File: src/rtl/decode_issue_queue.sv
// Decode/issue queue: DEPTH-entry instruction FIFO with head register-usage decode
// and a pending-destination scoreboard. Optional macro: DECODE_WB_BYPASS_EN.
module decode_issue_queue #(
    parameter int unsigned DEPTH = 4,
    parameter int unsigned CNT_W = $clog2(DEPTH) + 1
) (
    input  logic             clock,
    input  logic             reset,
    input  logic             flush,
    input  logic             in_valid,
    output logic             in_ready,
    input  logic [31:0]      in_instr,
    input  logic [31:0]      in_pc,
    output logic             out_valid,
    input  logic             out_ready,
    output logic [31:0]      out_instr,
    output logic [31:0]      out_pc,
    output logic [4:0]       out_rs1,
    output logic [4:0]       out_rs2,
    output logic [4:0]       out_rd,
    output logic             out_rd_we,
    output logic             out_illegal,
    input  logic             wb_valid,
    input  logic [4:0]       wb_rd,
    output logic [CNT_W-1:0] occupancy,
    output logic [31:0]      pending
);
    localparam int unsigned PTR_W = (DEPTH > 1) ? $clog2(DEPTH) : 1;

    logic [31:0]      instr_mem [DEPTH];
    logic [31:0]      pc_mem    [DEPTH];
    logic [PTR_W-1:0] wr_ptr, rd_ptr;
    logic [CNT_W-1:0] count_q;
    logic [31:0]      pending_q, pending_nxt, eff_pending;
    logic             full, empty, push, pop, hazard;
    logic             uses_rs1, uses_rs2, uses_rd;

    assign full      = (count_q == CNT_W'(DEPTH));
    assign empty     = (count_q == '0);
    // reset gates in_ready so it reads 0 while the block is held in reset
    assign in_ready  = reset && !full && !flush;
    assign push      = in_valid && in_ready;
    assign pop       = out_valid && out_ready;
    assign occupancy = count_q;
    assign pending   = pending_q;

    assign out_instr = instr_mem[rd_ptr];
    assign out_pc    = pc_mem[rd_ptr];
    assign out_rs1   = out_instr[19:15];
    assign out_rs2   = out_instr[24:20];
    assign out_rd    = out_instr[11:7];

    // Head opcode decode into register usage
    always_comb begin
        uses_rs1    = 1'b0;
        uses_rs2    = 1'b0;
        uses_rd     = 1'b0;
        out_illegal = 1'b0;
        case (out_instr[6:0])
            7'b0110111, 7'b0010111, 7'b1101111: uses_rd = 1'b1;
            7'b1100111, 7'b0000011, 7'b0010011: begin
                uses_rs1 = 1'b1;
                uses_rd  = 1'b1;
            end
            7'b1100011, 7'b0100011: begin
                uses_rs1 = 1'b1;
                uses_rs2 = 1'b1;
            end
            7'b0110011: begin
                uses_rs1 = 1'b1;
                uses_rs2 = 1'b1;
                uses_rd  = 1'b1;
            end
            7'b0001111: ;
            7'b1110011: begin
                uses_rs1 = (out_instr[14:12] != 3'b000);
                uses_rd  = (out_instr[14:12] != 3'b000);
            end
            default: out_illegal = 1'b1;
        endcase
    end

    assign out_rd_we = uses_rd && (out_rd != 5'd0);

`ifdef DECODE_WB_BYPASS_EN
    assign eff_pending = pending_q & ~(wb_valid ? (32'(1) << wb_rd) : 32'd0);
`else
    assign eff_pending = pending_q;
`endif

    assign hazard    = (uses_rs1 && eff_pending[out_rs1]) ||
                       (uses_rs2 && eff_pending[out_rs2]) ||
                       (out_rd_we && eff_pending[out_rd]);
    assign out_valid = !empty && !hazard && !flush;

    // Scoreboard: write-back clears, issue sets; set applied last so it wins
    always_comb begin
        pending_nxt = pending_q;
        if (wb_valid)
            pending_nxt[wb_rd] = 1'b0;
        if (pop && out_rd_we)
            pending_nxt[out_rd] = 1'b1;
        pending_nxt[0] = 1'b0;
    end

    always_ff @(posedge clock) begin
        if (push) begin
            instr_mem[wr_ptr] <= in_instr;
            pc_mem[wr_ptr]    <= in_pc;
        end
    end

    always_ff @(posedge clock or negedge reset) begin
        if (!reset) begin
            wr_ptr    <= '0;
            rd_ptr    <= '0;
            count_q   <= '0;
            pending_q <= '0;
        end else begin
            pending_q <= pending_nxt;
            if (flush) begin
                wr_ptr  <= '0;
                rd_ptr  <= '0;
                count_q <= '0;
            end else begin
                if (push)
                    wr_ptr <= wr_ptr + PTR_W'(1);
                if (pop)
                    rd_ptr <= rd_ptr + PTR_W'(1);
                if (push && !pop)
                    count_q <= count_q + CNT_W'(1);
                else if (!push && pop)
                    count_q <= count_q - CNT_W'(1);
            end
        end
    end
endmodule

File: config.mk
export PLATFORM = asap7
export DESIGN_NAME = decode_issue_queue
export DESIGN_NICKNAME = d
export VERILOG_FILES = /design/src/rtl/decode_issue_queue.sv
export SDC_FILE = /design/constraint.sdc
export NUM_CORES = 1
export LEC_CHECK = 0
export BUFFER_PORTS_ARGS = -buffer_cell BUFx2_ASAP7_75t_R
export CAP_MARGIN = 20
export CORE_MARGIN = 1
export CORE_UTILIZATION = 43
export CORNER = TC
export CTS_CLUSTER_SIZE = 28
export DETAILED_ROUTE_END_ITERATION = 12
export PLACE_DENSITY = 0.61
export SLEW_MARGIN = 20
export SYNTH_ARGS = -nofsm -noshare
export SYNTH_HDL_FRONTEND = slang
export SYNTH_SLANG_ARGS = --single-unit
File: constraint.sdc
# times in ps, capacitances in fF
create_clock -name clock -period 687 [get_ports clock]
set_input_delay 68.7 -clock clock [delete_from_list [all_inputs] [get_ports clock]]
set_output_delay 68.7 -clock clock [all_outputs]
set_load 0.5 [all_outputs]
==> results of run 1 <==
==> kinds of logic (layout without fill, tap and decap cells) <==
family	Yosys count	in the layout	synth area share [%]
other cells	2	39	0.0404
flops	294	294	41.1
buf+inv	281	386	7.97
xor+xnor	2	2	0.148
compound gates	621	621	29.4
simple gates	513	513	21.4
==> layout make-up <==
class                   count  share of cell area [%]
multi-input cells        1136                    47.0
flip-flops and latches    294                    37.9
repair buffers            210                    6.71
clock buffers              31                    2.87
inverters                 144                    2.75
well taps                 164                    2.04
tie cells                  39                   0.726
clock inverters             1                  0.0434
==> cells in the mapped netlist (all sizes together) (2+ instances only) <==
| cell | n | area share, % |
|---|---|---|
| AO21 | 358 | 14 |
| INV | 144 | 3.0 |
| AND3 | 43 | 1.9 |
| OR4 | 12 | 0.56 |
| OA221 | 2 | 0.22 |
| XNOR2 | 2 | 0.15 |
| AOI21 | 33 | 1.8 |
| AOI211 | 7 | 0.56 |
| OA33 | 2 | 0.13 |
| AO221 | 5 | 0.34 |
| BUF | 137 | 5.0 |
| AO211 | 11 | 1.2 |
| NAND2 | 87 | 3.5 |
| AND4 | 5 | 0.24 |
| DFFHQN | 256 | 34 |
| OA21 | 53 | 2.5 |
| OR2 | 54 | 2.2 |
| DFFASRHQN | 38 | 6.6 |
| NAND3 | 2 | 0.15 |
| OAI21 | 57 | 3.1 |
| NOR2 | 184 | 7.5 |
| NOR3 | 7 | 0.52 |
| AND2 | 93 | 3.8 |
| OA211 | 87 | 4.7 |
| OR3 | 24 | 0.97 |
==> per-layer routing <==
layer  vias up  global-route usage (%)
M4         154                    2.80
M7           -                       0
M2        8309                    24.0
M1        5958                       -
M5           0                    2.71
M3         840                    19.5
M6           0                       0
==> registers in the layout, summed over array words and instances (netlist names) <==
register   cells
wr_ptr         2
instr_mem    128
rd_ptr         2
occupancy      3
pending       31
pc_mem       128
==> critical path, stage by stage, from the launching register on <==
cell,delay (ps)
DFFASRHQNx1,66
INVx2,56
OA211x2,95
NOR2x2,52
INVx1,40
AND3x1,29
OAI21x1,12
AND4x1,34
AO31x2,25
AND5x1,43
BUFx2,21
==> through the flow <==
step / setup WS (ps) / hold slack, ps / utilization, % / power, mW / instances
detailed placement: 73.6 / 64.6 / 46.0 / 2.06 / 1987
CTS: 49.2 / 1.14 / 47.4 / 2.43 / 2019
finish: 46.5 / 4.23 / 47.4 / 2.42 / 2019
floorplan: 207 / 47.5 / - / 1.84 / 1750
global placement: 81.3 / 64.5 / 46.0 / 2.06 / 1987
global route: 25.4 / 0.168 / 47.4 / 2.51 / 2019
==> power groups by stage <==
stage / registers [mW] / logic [mW] / clock network [mW]
after floorplan: 0.894 / 0.949 / 0
after global placement: 0.915 / 1.14 / 0
after detailed placement: 0.916 / 1.15 / 0
after CTS: 0.900 / 1.15 / 0.383
after global routing: 0.907 / 1.21 / 0.397
final: 0.900 / 1.15 / 0.377
==> path summary, 6_finish.rpt <==
path | start | endpoint | slack [ps] | cells past startpoint
worst max-delay path | rd_ptr[1] | out_valid | 46 | 10
worst min-delay path | in_pc[29] | pc_mem[1][29] | 4 | 2
worst max register to register | rd_ptr[1] | pending[15] | 59 | 12
worst min register to register | instr_mem[3][4] | instr_mem[3][4] | 65 | 2
max in group asynchronous | reset | rd_ptr[1] | 630 | 2
min in group asynchronous | reset | pending[16] | 17 | 2
==> impl_metrics.toml, run 1 <==
[layout]
antenna_cells = 0
area_delta_synth_final_pct = 8.39
n_fill_cell = 2628
finalNetCount = 1918
drive_gt1_share_pct = 30.4
multi_input_area_um2 = 110
design_area_um2 = 235
layout_common_cells = "358 x AO21x1, 256 x DFFHQNx1, 200 x BUFx2"
layout.area.seq_um2 = 89.1
final_common_cell = "AO21x1"

[drt]
drt_iter0_drc = 360
post_drt_wl_per_cell_um = 2.51
routed_wl_um = 5070
top_layer_used = "M5"
vias = 15300
wl_m2_um = 2050
vias_per_cell = 7.56
m3WireLength_um = 2310
first_pass_iters = 4
drc_errors = 0
m4WireLength_um = 490
ant_nets = 0

[place]
gp_congestion = 0.572
place_area_um2 = 228
port_buffers = 191
dpl.hpwl_um = 3360

[pwr]
combPwrFrac_pct = 47.3
irDropWorstVdd_mv = 2.92
powerDensity_nw_per_um2 = 10300
p_int_mw = 1.56
p_sw_share_pct = 35.6
p_seq_share_pct = 37.1
p_clk_share_pct = 15.5
leakage_nw = 201
switching_power_mw = 0.862

[synthesis]
yosys_warnings = 1
syn_inst = 1713
synth_cell_type_count = 43
synthArstFlopShare_pct = 12.9
syn_area_um2 = 217
synth_seq_cells = 294
seq_area_frac_synth_pct = 41.1
synth.avg_cell_area_um2 = 0.127
ys.flop_type = "DFFHQNx1"

[outcome]
status = "complete, no violations"

[sta]
clock_skew_ps = 10.0
fin_crit_sh_pct = 93.2
hold_violations = 0
rsz0062_at_grt = "false"
fmax_mhz = 1560
slew_viol_final = 0
slew_headroom_pct = 28.7
worst_slew_pin_slew_ps = 228
fin_crit_ps = 641
setup_viol = 0
finalSetupTns_ps = 0

[cts]
root_buffer = "BUFx8"
cts.repair.resized = 0
htreeDepth = 1
cts_setup_buffers = 0
cts.clk_slew.worst_paths_ps = 17
clk_latency_ps = 90
cts_tree = "done"
cts_made_buffers = 18
cts.sinks = 294
cts_buffer_depth = 3
postCtsHoldBufs = 0

[floorplan]
num_rows = 82
die_h_um = 24.5
die_w_um = 24.5
dieArea_um2 = 598
start_util_pct = 43.7
core_um2 = 496
io_pins = 193

[critical_path]
path_max_fanout = 34
cp-start-kind = "register"
cp-end-kind = "output port"
required_ps = 618
crit_arrival_ps = 572
worstSetupPathType = "register to output port"

[run]
drv_cap = 0

[global_route]
grt_pass1_wl_um = 7620
grt.total_usage_pct = 10.0
grt_pass1_vias = 14000
grt-ovfl-total = 0
grt_max_degree = 100

[hold_path]
hold_path.class = "input pin to register"
Power figures use the tool's default switching activity.
==> run 2: changes to the inputs <==
--- a/config.mk
+++ b/config.mk
@@ -5,7 +5,7 @@
 export SDC_FILE = /design/constraint.sdc
 export NUM_CORES = 1
 export LEC_CHECK = 0
-export BUFFER_PORTS_ARGS = -buffer_cell BUFx2_ASAP7_75t_R
+export BUFFER_PORTS_ARGS = -buffer_cell BUFx4_ASAP7_75t_R
 export CAP_MARGIN = 20
 export CORE_MARGIN = 1
 export CORE_UTILIZATION = 43
==> impl_metrics.toml, run 2 (same netlist as run 1, synthesis figures left out) <==
[run]
drv_cap = 0

[sta]
setup_viol = 0
slew_viol_final = 0
worst_slew_pin_slew_ps = 236
hold_violations = 0
slew_headroom_pct = 26.3
finalSetupTns_ps = 0
fmax_mhz = 1550
rsz0062_at_grt = "false"
worst_hold_slack_ps = 10.9
fin_crit_ps = 646
fin_ws_ps = 40.9
fin_crit_sh_pct = 94.1
clock_skew_ps = 8.09

[critical_path]
timing.rr.end = "occupancy[1]"
cp-end-kind = "output port"
r2r-start = "rd_ptr[0]"
required_ps = 618
crit_arrival_ps = 577
reg2reg_slack_ps = 104
cp-start-kind = "register"
path_max_fanout = 99
reg2reg_depth = 13
worstSetupPathType = "register to output port"

[cts]
root_buffer = "BUFx8"
cts.clk_slew.worst_paths_ps = 17
cts.sinks = 294
clk_latency_ps = 87
cts_buffer_depth = 3
cts_setup_buffers = 0
postCtsHoldBufs = 1
cts_tree = "done"
cts.repair.resized = 0
htreeDepth = 1
cts_made_buffers = 18

[floorplan]
dieArea_um2 = 598
die_w_um = 24.5
start_util_pct = 43.7
die_h_um = 24.5
io_pins = 193
core_um2 = 496
num_rows = 82

[pwr]
powerDensity_nw_per_um2 = 10400
leakage_nw = 215
irDropWorstVdd_mv = 2.88
finalPower_mw = 2.51

[drt]
first_pass_iters = 4
routed_wl_um = 5070
drc_errors = 0
ant_nets = 0
m3WireLength_um = 2340
vias_per_cell = 7.59
post_drt_wl_per_cell_um = 2.51
top_layer_used = "M5"
drt_iter0_drc = 344
m4WireLength_um = 492
wl_m2_um = 2040
vias = 15400

[global_route]
grt-ovfl-total = 0
grt_max_degree = 100
grt.total_usage_pct = 10.1
grt_pass1_wl_um = 7670
grt_pass1_vias = 13900

[place]
dpl.hpwl_um = 3320
dp.cells = 1987
pre_cts_ws_ps = 114
port_buffers = 191
place_area_um2 = 234
gp_congestion = 0.585

[layout]
drive_gt1_share_pct = 30.6
final_core_util_pct = 48.8
fin_cells = 2023
finalNetCount = 1923
antenna_cells = 0
layout.area.seq_um2 = 89.1
layout_common_cells = "358 x AO21x1, 256 x DFFHQNx1, 191 x BUFx4"
area_delta_synth_final_pct = 11.7
final_common_cell = "AO21x1"
multi_input_area_um2 = 110
n_fill_cell = 2595
design_area_um2 = 242

[outcome]
status = "complete, no violations"

[hold_path]
hold_path.class = "input pin to asynchronous set/reset pin"
run 2: cell count changes in the layout (fill, tap and decap cells not counted), moves of 2 or more:
cell | before | now
BUFx16f | 16 | 20
BUFx2 | 200 | 6
BUFx4 | 0 | 191
BUFx6f | 3 | 1
CKINVDCx5p33 | 0 | 2
run 2: worst max path at each step:
stage | cells after the start | slack (ps) | endpoint | startpoint
after floorplan | 15 | 207 | occupancy[1] | rd_ptr[1]
after global routing | 10 | 24 | out_valid | rd_ptr[1]
after CTS | 10 | 50 | out_valid | rd_ptr[1]
after detailed placement | 13 | 114 | occupancy[1] | rd_ptr[1]
final | 10 | 41 | out_valid | rd_ptr[0]
after global placement | 13 | 123 | occupancy[1] | rd_ptr[1]
run 2: area by class of cell:
class	instances	share of cell area, %
multi-input cells	1136	45.6
flip-flops and latches	294	36.8
repair buffers	215	9.36
inverters	144	2.67
clock buffers	26	2.62
well taps	164	1.97
tie cells	39	0.704
clock inverters	5	0.355
run 2: per-layer routing:
| metal | global-route usage (%) | vias up |
|---|---|---|
| M1 | - | 5967 |
| M2 | 24.4 | 8414 |
| M3 | 19.6 | 841 |
| M4 | 2.74 | 141 |
| M5 | 2.46 | 0 |
| M6 | 0 | 0 |
| M7 | 0 | - |
run 2: critical path, stage by stage (launching register included):
cell and delay (ps):
DFFASRHQNx1 72, BUFx10 42, OA211x2 59, AOI21x1 22, INVx1 48, OA211x2 60
OAI21x1 13, AND4x1 33, AO31x2 24, AND5x1 42, BUFx4 26
run 2: where the power goes:
| group | leakage, nW | internal (mW) | switching (mW) | total (mW) |
|---|---|---|---|---|
| clock | 10.2 | 0.194 | 0.182 | 0.376 |
| combinational | 140 | 0.677 | 0.555 | 1.23 |
| sequential | 64.0 | 0.769 | 0.131 | 0.900 |
